<file path="config.mk">
export PLATFORM = ihp-sg13g2
export DESIGN_NAME = octant_map_pipe_flat
export DESIGN_NICKNAME = d
export VERILOG_FILES = /design/src/rtl/octant_map_if.sv /design/src/rtl/octant_map_pipe.sv /design/src/flat_wrapper.sv
export SDC_FILE = /design/constraint.sdc
export NUM_CORES = 1
export LEC_CHECK = 0
export BUFFER_PORTS_ARGS = -buffer_cell sg13g2_buf_1
export CAP_MARGIN = 0
export CORE_ASPECT_RATIO = 1.4
export CORE_MARGIN = 20
export CORE_UTILIZATION = 61
export DETAILED_ROUTE_END_ITERATION = 10
export GPL_TIMING_DRIVEN = 1
export PLACE_DENSITY = 0.9
export SYNTH_ARGS = -nofsm -noshare
export SYNTH_HDL_FRONTEND = slang
export SYNTH_SLANG_ARGS = --single-unit
export TNS_END_PERCENT = 50
</file>
<file path="constraint.sdc">
create_clock -name clk -period 3.75 [get_ports clk]
set_input_delay 0.75 -clock clk [delete_from_list [all_inputs] [get_ports clk]]
set_output_delay 0.75 -clock clk [all_outputs]
set_load 0.1 [all_outputs]
</file>
<file path="src/rtl/octant_map_if.sv">
// Signal bundle between the octant split / sin-cos core and the octant reconstruction stage.
// Valid-only stream, no ready: a word is transferred on any rising edge with ce=1 and its valid high.
interface octant_map_if #(
    parameter int W = 20
);
    logic         oct_valid;
    logic [2:0]   oct_in;
    logic         core_valid;
    logic [W-1:0] xs;
    logic [W-1:0] ys;
    logic         clr_err;
    logic [W-1:0] sin_out;
    logic [W-1:0] cos_out;
    logic         out_valid;
    logic         align_err;

    modport master (
        output oct_valid, oct_in, core_valid, xs, ys, clr_err,
        input  sin_out, cos_out, out_valid, align_err
    );

    modport slave (
        input  oct_valid, oct_in, core_valid, xs, ys, clr_err,
        output sin_out, cos_out, out_valid, align_err
    );
endinterface

</file>
<file path="src/rtl/octant_map_pipe.sv">
// Octant reconstruction: delays the octant bits to meet the sin/cos core output,
// then folds first-octant cos/sin into full-circle sin/cos, registered.
module octant_map_pipe #(
    parameter int W        = 20,
    parameter int CORE_LAT = 4,
    parameter int FMT      = 0
) (
    input  logic        clk,
    input  logic        rst_n,
    input  logic        ce,
    octant_map_if.slave bus
);
    localparam logic [W-1:0] S_MIN = {1'b1, {(W-1){1'b0}}};
    localparam logic [W-1:0] S_MAX = {1'b0, {(W-1){1'b1}}};

    logic [CORE_LAT-1:0]      vld_q;
    logic [CORE_LAT-1:0]      vld_d;
    logic [CORE_LAT-1:0][2:0] oct_q;
    logic [CORE_LAT-1:0][2:0] oct_d;

    logic         tail_vld;
    logic [2:0]   tail_oct;
    logic         swap;
    logic         sin_neg;
    logic         cos_neg;
    logic         hit;
    logic         mismatch;
    logic [W-1:0] sin_src;
    logic [W-1:0] cos_src;

    logic [W-1:0] sin_q;
    logic [W-1:0] sin_d;
    logic [W-1:0] cos_q;
    logic [W-1:0] cos_d;
    logic         out_valid_q;
    logic         out_valid_d;
    logic         align_err_q;
    logic         align_err_d;

    // Negating the most negative code would wrap back onto itself, so it clamps to +max.
    function automatic logic [W-1:0] sign_apply(input logic [W-1:0] v, input logic neg);
        logic [W-1:0] r;
        if (FMT == 1) begin
            r = {neg, v[W-1:1]};
        end else if (!neg) begin
            r = v;
        end else if (v == S_MIN) begin
            r = S_MAX;
        end else begin
            r = -v;
        end
        return r;
    endfunction

    always_comb begin
        vld_d = vld_q;
        oct_d = oct_q;
        if (ce) begin
            vld_d[0] = bus.oct_valid;
            oct_d[0] = bus.oct_in;
            for (int i = 1; i < CORE_LAT; i++) begin
                vld_d[i] = vld_q[i-1];
                oct_d[i] = oct_q[i-1];
            end
        end
    end

    assign tail_vld = vld_q[CORE_LAT-1];
    assign tail_oct = oct_q[CORE_LAT-1];

    // Octants 1,2,5,6 swap the roles of xs/ys; sin is negative in the lower half,
    // cos is negative in octants 2..5.
    always_comb begin
        swap     = tail_oct[0] ^ tail_oct[1];
        sin_neg  = tail_oct[2];
        cos_neg  = tail_oct[2] ^ tail_oct[1];
        sin_src  = swap ? bus.xs : bus.ys;
        cos_src  = swap ? bus.ys : bus.xs;
        hit      = tail_vld & bus.core_valid;
        mismatch = tail_vld ^ bus.core_valid;

        sin_d       = sin_q;
        cos_d       = cos_q;
        out_valid_d = out_valid_q;
        if (ce) begin
            out_valid_d = hit;
            if (hit) begin
                sin_d = sign_apply(sin_src, sin_neg);
                cos_d = sign_apply(cos_src, cos_neg);
            end
        end

        // A fresh error wins over a clear arriving in the same cycle.
        align_err_d = (align_err_q & ~bus.clr_err) | (ce & mismatch);
    end

    always_ff @(posedge clk or negedge rst_n) begin
        if (!rst_n) begin
            vld_q       <= '0;
            oct_q       <= '0;
            sin_q       <= '0;
            cos_q       <= '0;
            out_valid_q <= 1'b0;
            align_err_q <= 1'b0;
        end else begin
            vld_q       <= vld_d;
            oct_q       <= oct_d;
            sin_q       <= sin_d;
            cos_q       <= cos_d;
            out_valid_q <= out_valid_d;
            align_err_q <= align_err_d;
        end
    end

    assign bus.sin_out   = sin_q;
    assign bus.cos_out   = cos_q;
    assign bus.out_valid = out_valid_q;
    assign bus.align_err = align_err_q;
endmodule

</file>
<file path="src/flat_wrapper.sv">
// flat-port wrapper written by rule: the top's interface ports become plain ports
module octant_map_pipe_flat 
#(
    parameter int W        = 20,
    parameter int CORE_LAT = 4,
    parameter int FMT      = 0
)
  (clk, rst_n, ce, bus_oct_valid, bus_oct_in, bus_core_valid, bus_xs, bus_ys, bus_clr_err, bus_sin_out, bus_cos_out, bus_out_valid, bus_align_err);
  octant_map_if #(.W(W)) bus_i ();
  input  logic clk;
  input  logic rst_n;
  input  logic ce;
  input wire logic [$bits(bus_i.oct_valid)-1:0] bus_oct_valid;
  input wire logic [$bits(bus_i.oct_in)-1:0] bus_oct_in;
  input wire logic [$bits(bus_i.core_valid)-1:0] bus_core_valid;
  input wire logic [$bits(bus_i.xs)-1:0] bus_xs;
  input wire logic [$bits(bus_i.ys)-1:0] bus_ys;
  input wire logic [$bits(bus_i.clr_err)-1:0] bus_clr_err;
  output wire logic [$bits(bus_i.sin_out)-1:0] bus_sin_out;
  output wire logic [$bits(bus_i.cos_out)-1:0] bus_cos_out;
  output wire logic [$bits(bus_i.out_valid)-1:0] bus_out_valid;
  output wire logic [$bits(bus_i.align_err)-1:0] bus_align_err;
  assign bus_i.oct_valid = bus_oct_valid;
  assign bus_i.oct_in = bus_oct_in;
  assign bus_i.core_valid = bus_core_valid;
  assign bus_i.xs = bus_xs;
  assign bus_i.ys = bus_ys;
  assign bus_i.clr_err = bus_clr_err;
  assign bus_sin_out = bus_i.sin_out;
  assign bus_cos_out = bus_i.cos_out;
  assign bus_out_valid = bus_i.out_valid;
  assign bus_align_err = bus_i.align_err;
  octant_map_pipe #(.W(W), .CORE_LAT(CORE_LAT), .FMT(FMT)) u_core (.clk(clk), .rst_n(rst_n), .ce(ce), .bus(bus_i));
endmodule
</file>
==> impl_results.md, run 1 <==
- Syn Area/Cell: 15.9 um2
- Number of remaining DRC errors: 0
- Critical Setup Path Class: register to register
- Ranking of synthesized cells by area: dfrbpq_1 40%, mux2_1 13%, xnor2_1 5.3%
- Fillers: 538
- Final Skew: 0.00456 ns
- CTS sink count: 58
- Mapped cell area: 0.00717 mm2
- Post-Syn Nets: 499
- CTS tree: done
- Least-Margin Pin Slew: 0.436 ns
- Busiest grt layer: Metal2
- Num CTS Buffers: 17
- VDD IR max: 4030 uV
- Grt ovf: 0
- Port Buffers: 90
- CTS Hold Bufs: 0
- N_diodes: 0
- Setup bufs post-CTS: 0
- Max Slew Vio Count: 0
- Pwr Density: 406 mW/mm2
- Final min period: 2.34 ns
- Failing checks: max-fanout violations
- Worst-path fanout max: 8
- I/O pin cnt: 91
- Reg2Reg Depth: 9
- WL/cell: 26.9 um
- GR Util Metal4: 0.467%
- Final TNS setup: 0 ns
- Setup violations, final: 0
- Post-Place Setup Slack: 1.24 ns
- Core box area: 0.0114 mm2
- Pin count of the biggest net entering global routing: 17
- Area growth syn-to-layout: 12.7%
- Final Hold Viols: 0
- DR vias/cell: 6.62
- Number of global-route vias before repair: 3558
- Hold/Removal Path Class: register to register
- Synth cell types: 34
- Starting density of the core: 63.1%
- CP startpoint: u_core.tail_oct[1]$_DFFE_PN0P_
- Relative slew slack: 82.6%
- Most used DFF post-synth: dfrbpq_1
- Grt Metal2 use: 27.9%
- N_taps: 0
- Final WL: 15300 um
- Die X: 132 um
- Fin worst setup slack: 1.41 ns
- Via Count: 3751
- Startpoint types: register
- Drt pass-1 iters: 4
- Max-cap violations: 0
- Fin crit share: 62.4%
- Data arrival, critical path: 2.54 ns
- Reg2reg setup slack: 1.41 ns
- CTS resizes: 0
- Detailed Place HPWL: 12300 um
- Crit Reg-Reg Startpoint: u_core.tail_oct[1]$_DFFE_PN0P_
- Post-route ant nets: 0
- Longest Clk Path Bufs: 2
- Outcome: complete, but fails checks
- DIE AREA: 0.0222 mm2
- First-pass GRT wire length: 24000 um
- Final nets: 612
- 1st-iter DRT viols: 252
- RePlAce Congestion: 0.534
- Root buffer cell: buf_4
- Mapped Cells: 450
- CP endpoint: u_core.bus.sin_out[15]$_DFFE_PN0P_
- Synth top area share: 39.6%
- P_leak: 256 nW
- Crit. End Element: register
- Yosys warns: 1
- Cell accounting for the most synthesized area: dfrbpq_1
- Antenna violations before repair: 0
- Overall Global Routing Usage: 9.77%
- Reg-to-reg endpoint: u_core.bus.sin_out[15]$_DFFE_PN0P_
- Htree depth: 4
- Die height: 168 um
- Register clock-pin slew on the reported worst setup and hold paths: 0.03 ns
- #FFs+latches synth: 58
- Seq/Total Area, Yosys: 39.6%
- Fmax: 0.427 GHz
- Metal3 Resource Use GR: 12.8%
- Worst EP required: 3.94 ns
- Pins over their fanout limit: 1
- Layout cell share with drive strength beyond 1: 4.41%
- Worst skew pair latency: 0.34 ns
- RSZ-0062 raised after global routing: false
- Rows: 33
-- cells in the final DEF, fill, tap and decap left out, types with 3 or more instances in the layout --
| cell | netlist | layout |
|---|---|---|
| inv_1 | 45 | 51 |
| and3_1 | 3 | 3 |
| mux2_1 | 50 | 50 |
| and4_1 | 5 | 5 |
| buf_8 | 6 | 16 |
| buf_1 | 15 | 129 |
| nor4_1 | 8 | 8 |
| nor2_1 | 26 | 26 |
| a21oi_1 | 28 | 28 |
| nand2_1 | 17 | 17 |
| or2_1 | 7 | 7 |
| mux2_2 | 3 | 3 |
| nor2b_1 | 4 | 4 |
| a22oi_1 | 32 | 32 |
| nand4_1 | 4 | 4 |
| o21ai_1 | 39 | 39 |
| dfrbpq_1 | 58 | 58 |
| and2_1 | 6 | 6 |
| xnor2_1 | 26 | 26 |
| nor3_1 | 12 | 12 |
| xor2_1 | 15 | 15 |
| nand3_1 | 12 | 12 |
| nand2b_1 | 3 | 3 |
-- sequential cells by signal, summed over array words and instances, names as in the netlist --
name,cells
u_core.bus.sin_out,20
u_core.oct_q,9
u_core.bus.out_valid,1
u_core.tail_oct,3
u_core.bus.cos_out,20
u_core.bus.align_err,1
u_core.vld_q,4
-- report_power, final --
group	total, mW	internal (mW)	switching (mW)
clock network	0.510	0.326	0.184
logic	1.56	0.398	1.16
registers	1.22	1.14	0.0751
total	3.29	1.86	1.42
-- routing by layer --
metal / wire length (um) / up-vias
Metal1: - / 1827
Metal2: 8120 / 1699
Metal3: 5860 / 219
Metal4: 1250 / 6
Metal5: 47 / -
-- synthesized netlist by cell type, types with 2 or more instances --
cell type,instances
a21o_1,2
a21oi_1,28
a22oi_1,32
and2_1,6
and3_1,3
and4_1,5
buf_1,15
buf_2,7
buf_4,6
buf_8,6
dfrbpq_1,58
inv_1,45
mux2_1,50
mux2_2,3
nand2_1,17
nand2b_1,3
nand3_1,12
nand4_1,4
nor2_1,26
nor2_2,2
nor2b_1,4
nor3_1,12
nor3_2,2
nor4_1,8
o21ai_1,39
or2_1,7
or4_1,2
xnor2_1,26
xor2_1,15
-- kinds of logic after synthesis --
| logic type | after synthesis | synth area share, % |
|---|---|---|
| AOI/OAI and AO/OA | 102 | 13.9 |
| xor gates and xnor gates | 41 | 8.30 |
| buffers and inverters | 80 | 9.64 |
| DFF | 58 | 39.6 |
| muxes | 53 | 13.5 |
| and+or+nand+nor | 116 | 15.1 |
-- through the flow --
step,hold WS [ns],area (um2),cells,total power [mW],utilization (%)
6_report,0.287,8090,567,3.29,71.1
5_1_grt,0.302,8090,567,3.43,71.1
4_1_cts,0.292,8090,567,3.30,71.1
3_5_place_dp,0.282,7660,544,2.78,67.4
3_3_place_gp,0.269,7660,544,2.74,67.4
2_1_floorplan,0.268,7170,450,2.53,-
-- worst max-delay path: stages, from the launching register on --
cell	delay (ns)
dfrbpq_1	0.25
xnor2_1	0.31
buf_1	0.22
buf_1	0.22
nand3_1	0.14
a22oi_1	0.29
and4_1	0.38
nor2_2	0.09
buf_1	0.17
a22oi_1	0.13
-- how the worst min path moves through the flow --
stage	startpoint	endpoint	slack (ns)	depth (start not counted)
after global placement	u_core.bus.sin_out[5]$_DFFE_PN0P_	u_core.bus.sin_out[5]$_DFFE_PN0P_	0.27	2
after detailed placement	u_core.bus.sin_out[17]$_DFFE_PN0P_	u_core.bus.sin_out[17]$_DFFE_PN0P_	0.28	2
after CTS	u_core.oct_q[8]$_DFFE_PN0P_	u_core.tail_oct[2]$_DFFE_PN0P_	0.29	2
final	u_core.oct_q[8]$_DFFE_PN0P_	u_core.tail_oct[2]$_DFFE_PN0P_	0.29	2
after floorplan	u_core.oct_q[8]$_DFFE_PN0P_	u_core.tail_oct[2]$_DFFE_PN0P_	0.27	2
after global routing	u_core.oct_q[8]$_DFFE_PN0P_	u_core.tail_oct[2]$_DFFE_PN0P_	0.30	2
-- final cells by class --
cell class	count	area [um2]	area share (%)
repair buffers	129	936	11.6
flip-flops and latches	58	2840	35.1
multi-input cells	312	3640	45.0
clock inverters	6	32.7	0.404
inverters	45	245	3.03
clock buffers	17	392	4.85
(Power assumes the default switching activity.)
==> run 2, diff against run 1 <==
--- a/config.mk
+++ b/config.mk
@@ -5,14 +5,15 @@
 export SDC_FILE = /design/constraint.sdc
 export NUM_CORES = 1
 export LEC_CHECK = 0
+export ABC_AREA = 1
 export BUFFER_PORTS_ARGS = -buffer_cell sg13g2_buf_1
 export CAP_MARGIN = 0
 export CORE_ASPECT_RATIO = 1.4
 export CORE_MARGIN = 20
-export CORE_UTILIZATION = 61
+export CORE_UTILIZATION = 56
 export DETAILED_ROUTE_END_ITERATION = 10
 export GPL_TIMING_DRIVEN = 1
-export PLACE_DENSITY = 0.9
+export PLACE_DENSITY = 0.84
 export SYNTH_ARGS = -nofsm -noshare
 export SYNTH_HDL_FRONTEND = slang
 export SYNTH_SLANG_ARGS = --single-unit
==> constraint.sdc (replaced) <==
create_clock -name clk -period 2.2 [get_ports clk]
set_input_delay 0.44 -clock clk [delete_from_list [all_inputs] [get_ports clk]]
set_output_delay 0.44 -clock clk [all_outputs]
set_load 0.1 [all_outputs]
==> run 2 against run 1 <==
- worst hold slack got worse by 0.036 ns
- sequential cell count did not move
- routed wire length rose by 1.5%
- via count rose by 9.1%
- final cell count rose by 23%
- the flow still finishes with violations (max-fanout violations)
- critical path depth rose by 7
- worst setup slack got worse by 1.4 ns
- highest routed layer is now Metal4
- non-clock buffer count rose by 47
- synthesized cell count rose by 17%
- critical path type unchanged
- core utilization rose by 1.2 points
==> impl_results.md, run 2 <==
- Worst EP required: 2.40 ns (-1.54 ns)
- #FFs+latches synth: 58 (unchanged)
- Mapped Cells: 528 (+17%)
- Register clock-pin slew on the reported worst setup and hold paths: 0.03 ns (about the same)
- RSZ-0062 raised after global routing: true
- Final WL: 15500 um (+1.5%)
- Fin worst setup slack: 0.0537 ns (-1.35 ns)
- Synth cell types: 21 (-38%)
- Outcome: complete, but fails checks
- Area growth syn-to-layout: 22.6%
- Least-Margin Pin Slew: 0.445 ns (+0.00942 ns)
- Sequential share of power: 38.8% (+1.8 points)
- Fin util: 72.3% (+1.2 points)
- Post-Place Setup Slack: -0.145 ns (-1.39 ns)
- Fin crit share: 97.6% (+35 points)
- Data arrival, critical path: 2.35 ns (-0.19 ns)
- Die height: 171 um (+1.5%)
- Post-route ant nets: 0 (unchanged)
- Net switching power figure: 2.21 mW (+55%)
- Metal3 wire len: 5970 um (+1.9%)
- Cell accounting for the most synthesized area: dfrbpq_1
- VDD IR max: 7270 uV (+80%)
- Antenna violations before repair: 0 (unchanged)
- Num CTS Buffers: 17 (unchanged)
- Core box area: 0.0116 mm2 (+2.1%)
- Commonest cells in the netlist: 99 x nand2_1, 91 x inv_1, 70 x nor2_1, 58 x dfrbpq_1, 37 x o21ai_1
- CTS sink count: 58 (unchanged)
- Port Buffers: 90 (unchanged)
- Reg-to-reg endpoint: u_core.bus.cos_out[16]$_DFFE_PN0P_
- N_taps: 0 (unchanged)
- Root buffer cell: buf_4
- Final Skew: 0.00561 ns (+0.00105 ns)
- Failing checks: max-fanout violations
- Pins over their fanout limit: 1 (unchanged)
- Starting density of the core: 59.0% (-4.1 points)
- Commonest cells after routing, fill and taps aside: 157 x buf_1, 96 x inv_1, 94 x nand2_1
- Critical Setup Path Class: register to register
- WL/cell: 22.2 um (-18%)
- N_diodes: 0 (unchanged)
- Hold endpoint: u_core.bus.align_err$_DFF_PN0_
- Metal4 WL post-DR: 1360 um (+8.6%)
- Relative slew slack: 82.2% (-0.38 points)
- Drt pass-1 iters: 4 (unchanged)
- Rows: 33 (unchanged)
- Worst skew pair latency: 0.33 ns (about the same)
- Overall Global Routing Usage: 9.39% (-0.38 points)
- Crit Reg-Reg Startpoint: u_core.tail_oct[1]$_DFFE_PN0P_
- Max Slew Vio Count: 0 (unchanged)
- Worst-path fanout max: 6 (-2)
- First-pass GRT wire length: 23700 um (-1.2%)
- Commonest non-fill, non-tap cell in the layout: buf_1
- CTS Hold Bufs: 0 (unchanged)
- Setup violations, final: 0 (unchanged)
- Crit. End Element: register
- Pin count of the biggest net entering global routing: 17 (unchanged)
- Final nets: 743 (+21%)
- DR vias/cell: 5.86 (-11%)
- Post-Syn Nets: 577 (+16%)
- Hold/Removal Path Class: input pin to register
- Startpoint types: register
- Most common cell in the netlist: nand2_1
- I/O pin cnt: 91 (unchanged)
- Mapped cell area: 0.00685 mm2 (-4.6%)
- Post-layout instance count excluding filler cells: 698 (+23%)
- 1st-iter DRT viols: 173 (-31%)
- Detailed Place HPWL: 12100 um (-1.1%)
- Layout cell share with drive strength beyond 1: 7.59% (+3.2 points)
- Pint: 2.91 mW (+56%)
- Combinational share of power: 44.2% (-3.3 points)
- Yosys warns: 1 (unchanged)
- Grt ovf: 0 (unchanged)
- RePlAce Congestion: 0.548 (+2.6%)
- Synth top area share: 41.5% (+1.9 points)
- Reg2Reg Depth: 16 (+7)
- Switching Fraction: 43.1% (-0.15 points)
- Longest Clk Path Bufs: 2 (unchanged)
- Most used DFF post-synth: dfrbpq_1
- Max-cap violations: 0 (unchanged)
- Hold Path Origin: bus_clr_err
- Final min period: 2.15 ns (-0.195 ns)
- WHS Path Cells: 2 (unchanged)
- Number of remaining DRC errors: 0 (unchanged)
- Fmax: 0.466 GHz (+9.1%)
- Die X: 133 um (+1.4%)
- P_leak: 253 nW (-1.1%)
- Seq/Total Area, Yosys: 41.5% (+1.9 points)
- Reg2reg setup slack: 0.05 ns (-1.35 ns)
- Pwr Density: 610 mW/mm2 (+50%)
- Syn Area/Cell: 13.0 um2 (-19%)
- DP Cell Count: 649 (+19%)
- Htree depth: 4 (unchanged)
- CTS tree: done
- Metal2 WL: 8180 um (+0.70%)
- Top sig layer: Metal4
- Via Count: 4091 (+9.1%)
- Number of global-route vias before repair: 3760 (+5.7%)
- Ranking of synthesized cells by area: dfrbpq_1 42%, nand2_1 10%, nor2_1 7.4%
- DIE AREA: 0.0228 mm2 (+2.9%)
- Clk network pwr share: 17.0% (+1.5 points)
- Final Hold Viols: 0 (unchanged)
[run 2: cell count changes after synthesis, moves of 8 or more]
cell     previous run  this run
nand4_1             4        12
nand2_1            17        99
inv_1              45        91
nand3_1            12        21
nor3_1             12         4
nor2_1             26        70
xor2_1             15         5
nor4_1              8         0
mux2_1             50         5
[run 2: per-stage QoR]
step                setup TNS, ns  hold slack [ns]  power (mW)  cell area [um2]
CTS                             0            0.239        5.10             8200
global placement          -0.0128            0.272        4.16             7670
global route                -3.07            0.240        5.36             8400
floorplan                       0            0.267        3.80             6850
detailed placement          -2.59            0.284        4.21             7670
finish                          0            0.251        5.13             8400
[run 2: area by class of cell]
| class | instances | area, um2 |
|---|---|---|
| Multi-Input combinational cell | 350 | 3270 |
| Clock buffer | 17 | 392 |
| Timing Repair Buffer | 176 | 1360 |
| Clock inverter | 6 | 32.7 |
| Fill cell | 541 | 3220 |
| Sequential cell | 58 | 2840 |
| Inverter | 91 | 497 |
[run 2: worst max-delay path: stages, from the launching register on]
cell and delay (ns):
dfrbpq_1 0.18, buf_1 0.10, nand2_2 0.08, buf_2 0.12
nand3_1 0.09, nand2_1 0.06, nand3_1 0.16, nor3_2 0.11
nand4_1 0.18, nor3_2 0.16, nand4_1 0.18, nor3_2 0.14
nand4_1 0.13, buf_4 0.13, buf_1 0.08, nor2b_1 0.08
nor2_1 0.06
[run 2: worst max path at each step]
| stage | from | to |
|---|---|---|
| after floorplan | bus_ys[2] | u_core.bus.cos_out[10]$_DFFE_PN0P_ |
| after CTS | u_core.tail_oct[0]$_DFFE_PN0P_ | u_core.bus.sin_out[10]$_DFFE_PN0P_ |
| after global placement | u_core.tail_oct[0]$_DFFE_PN0P_ | u_core.bus.sin_out[10]$_DFFE_PN0P_ |
| after global routing | u_core.tail_oct[0]$_DFFE_PN0P_ | u_core.bus.sin_out[5]$_DFFE_PN0P_ |
| final | u_core.tail_oct[1]$_DFFE_PN0P_ | u_core.bus.cos_out[16]$_DFFE_PN0P_ |
| after detailed placement | u_core.tail_oct[0]$_DFFE_PN0P_ | u_core.bus.sin_out[9]$_DFFE_PN0P_ |
[run 2: cell families (layout without fill, tap and decap cells)]
group / Yosys count / count (layout) / synth area share, %
compound gates: 94 / 94 / 13.3
mux: 5 / 5 / 1.33
simple gates: 217 / 217 / 25.2
xor+xnor: 34 / 34 / 7.21
flops: 58 / 58 / 41.5
buf+inv: 120 / 290 / 11.4
[run 2: power groups by stage]
stage / clock network, mW / registers, mW / logic, mW
final: 0.871 / 1.99 / 2.27
after global routing: 0.935 / 2.02 / 2.41
after CTS: 0.884 / 1.99 / 2.22
after detailed placement: 0 / 2.00 / 2.21
after global placement: 0 / 1.99 / 2.17
after floorplan: 0 / 3.10 / 0.695
[run 2: per-layer routing]
metal	GRT usage (%)	vias up
Metal1	-	2061
Metal2	25.4	1807
Metal3	12.7	223
Metal4	1.39	0
Metal5	0	-
[run 2: repair_timing]
| item | CTS | global route |
|---|---|---|
| setup buffers | 15 | 20 |
| gates resized for setup | 2 | 27 |
| pin swaps | 2 | 17 |
| endpoints found under the setup margin | 30 | 38 |
==> run 3, diff against run 2 <==
--- a/config.mk
+++ b/config.mk
@@ -5,7 +5,6 @@
 export SDC_FILE = /design/constraint.sdc
 export NUM_CORES = 1
 export LEC_CHECK = 0
-export ABC_AREA = 1
 export BUFFER_PORTS_ARGS = -buffer_cell sg13g2_buf_1
 export CAP_MARGIN = 0
 export CORE_ASPECT_RATIO = 1.4
==> run 3 against run 2 <==
- the flow still finishes with violations (max-fanout violations)
- clock skew fell by 0.0012 ns
- sequential share of layout area rose by 0.98 points
- final cell count fell by 17%
- largest cell class unchanged
==> impl_results.md, run 3 (same netlist as run 1, synthesis figures left out) <==
- Final TNS setup: 0 ns (unchanged)
- Data arrival, critical path: 2.10 ns (-0.25 ns)
- Root buffer cell: buf_4
- Least-Margin Pin Slew: 0.431 ns (-0.0138 ns)
- DP Cell Count: 553 (-15%)
- Pin count of the biggest net entering global routing: 17 (unchanged)
- Detailed Place HPWL: 12300 um (+1.6%)
- Core box area: 0.0122 mm2 (+5.2%)
- Outcome: complete, but fails checks
- Number of remaining DRC errors: 0 (unchanged)
- Final WL: 15200 um (-2.2%)
- Failing checks: max-fanout violations
- Register clock-pin slew on the reported worst setup and hold paths: 0.03 ns (about the same)
- I/O pin cnt: 91 (unchanged)
- VDD IR max: 9010 uV (+24%)
- CTS Hold Bufs: 0 (unchanged)
- WL/cell: 26.3 um (+19%)
- Die X: 136 um (+1.7%)
- 1st-iter DRT viols: 215 (+24%)
- Area growth syn-to-layout: 13.7%
- Fmax: 0.525 GHz (+13%)
- Hold/Removal Path Class: register to register
- Fin crit share: 86.6% (-11 points)
- N_taps: 0 (unchanged)
- P_leak: 294 nW (+16%)
- Final nets: 621 (-16%)
- Critical Path, Cell by Cell: xor2_1 -> buf_1 -> nand3_1 -> a22oi_1 -> and4_1 -> nor2_2 -> buf_1 -> a22oi_1
- N_diodes: 0 (unchanged)
- Longest Clk Path Bufs: 2 (unchanged)
- CP delay by family, top: simple AND/OR/NAND/NOR gates
- Number of global-route vias before repair: 3496 (-7.0%)
- Final min period: 1.91 ns (-0.240 ns)
- Setup violations, final: 0 (unchanged)
- Worst EP required: 2.40 ns (about the same)
- Layout cell share with drive strength beyond 1: 4.51% (-3.1 points)
- Crit Reg-Reg Startpoint: u_core.tail_oct[1]$_DFFE_PN0P_
- Startpoint types: register
- Pins over their fanout limit: 1 (unchanged)
- Overall Global Routing Usage: 8.86% (-0.53 points)
- Relative slew slack: 82.8% (+0.55 points)
- CTS sink count: 58 (unchanged)
- Post-route ant nets: 0 (unchanged)
- Post-layout instance count excluding filler cells: 576 (-17%)
- DR vias/cell: 6.32 (+7.9%)
- Area of the multi-input gates: 0.00364 mm2 (+11%)
- Drt pass-1 iters: 5 (+1)
- Max-cap violations: 0 (unchanged)
- Fillers: 640 (+18%)
- Starting density of the core: 58.7% (-0.22 points)
- Commonest cells after routing, fill and taps aside: 137 x buf_1, 58 x dfrbpq_1, 51 x inv_1
- RSZ-0062 raised after global routing: false
- Hold Path Origin: u_core.bus.out_valid$_DFFE_PN0P_
- Crit. End Element: register
- First-pass GRT wire length: 23100 um (-2.4%)
- Worst-path fanout max: 8 (+2)
- CP startpoint: u_core.tail_oct[1]$_DFFE_PN0P_
- Setup bufs post-CTS: 0 (-15)
- RePlAce Congestion: 0.520 (-5.2%)
- Critical path's largest stage delay: 0.37 ns (+0.19 ns)
- CTS resizes: 0 (-2)
- Via Count: 3641 (-11%)
- CTS tree: done
- Register Area: 0.00284 mm2 (about the same)
- Worst skew pair latency: 0.33 ns (about the same)
- Grt ovf: 0 (unchanged)
- Final Hold Viols: 0 (unchanged)
- Antenna violations before repair: 0 (unchanged)
- DIE AREA: 0.0236 mm2 (+3.5%)
- Final Skew: 0.00440 ns (-0.00121 ns)
- Htree depth: 4 (unchanged)
- Rows: 34 (+3.0%)
- Max Slew Vio Count: 0 (unchanged)
- Num CTS Buffers: 17 (unchanged)
- Pwr Density: 687 mW/mm2 (+13%)
- WP buf/inv: 2 (-2)
- Critical Setup Path Class: register to register
- Commonest non-fill, non-tap cell in the layout: buf_1
- Critical Path Slowest Stage Cell: xor2_1
- Port Buffers: 90 (unchanged)
- Die height: 174 um (+1.8%)
==> run 3: cell types whose count changed in the layout (fill, tap and decap cells not counted), moves of 11 or more <==
cell | previous run | this run
buf_1 | 157 | 137
nor3_1 | 1 | 12
inv_1 | 96 | 51
nand2_1 | 94 | 17
nor2_1 | 70 | 26
mux2_1 | 5 | 50
buf_2 | 15 | 1
==> run 3: cell type report <==
class                   instances  area share [%]
flip-flops and latches         58            34.8
repair buffers                138            12.3
multi-input cells             312            44.6
clock inverters                 6           0.400
inverters                      45            3.00
clock buffers                  17            4.81
==> run 3: through the flow <==
stage / cell area, um2 / power, mW / utilization (%) / hold WS [ns] / setup WS [ns]
after floorplan: 7170 / 4.31 / - / 0.268 / 0.569
after global placement: 7730 / 4.69 / 63.3 / 0.277 / 0.318
after detailed placement: 7730 / 4.74 / 63.3 / 0.277 / 0.258
after CTS: 8160 / 5.63 / 66.8 / 0.280 / 0.319
after global routing: 8160 / 5.85 / 66.8 / 0.259 / 0.169
final: 8160 / 5.60 / 66.8 / 0.291 / 0.294
==> run 3: metal layers <==
metal	vias up	GRT usage (%)	wire length, um
Metal3	158	12.4	5990
Metal5	-	0	7
Metal4	4	0.0580	992
Metal2	1628	24.2	8170
Metal1	1851	-	-
==> run 3: worst paths after layout <==
path                                                 endpoint  cells after the start  slack [ns]
setup / recovery           u_core.bus.cos_out[13]$_DFFE_PN0P_                      8        0.29
hold / removal               u_core.bus.out_valid$_DFFE_PN0P_                      2        0.29
setup reg to reg           u_core.bus.cos_out[13]$_DFFE_PN0P_                      8        0.29
hold reg to reg              u_core.bus.out_valid$_DFFE_PN0P_                      2        0.29
max in group asynchronous  u_core.bus.sin_out[10]$_DFFE_PN0P_                      3        1.25
min in group asynchronous  u_core.bus.sin_out[17]$_DFFE_PN0P_                      1        0.42
==> run 3: report_power, final <==
group	switching (mW)	total, mW	internal (mW)
Combinational	1.97	2.66	0.688
Sequential	0.129	2.07	1.94
Clock	0.313	0.868	0.555
Total	2.41	5.60	3.19
==> run 3: tightest hold or removal path, cell delays in order, from the launching register on <==
cell      delay, ns
dfrbpq_1       0.18
inv_1          0.03
o21ai_1        0.05
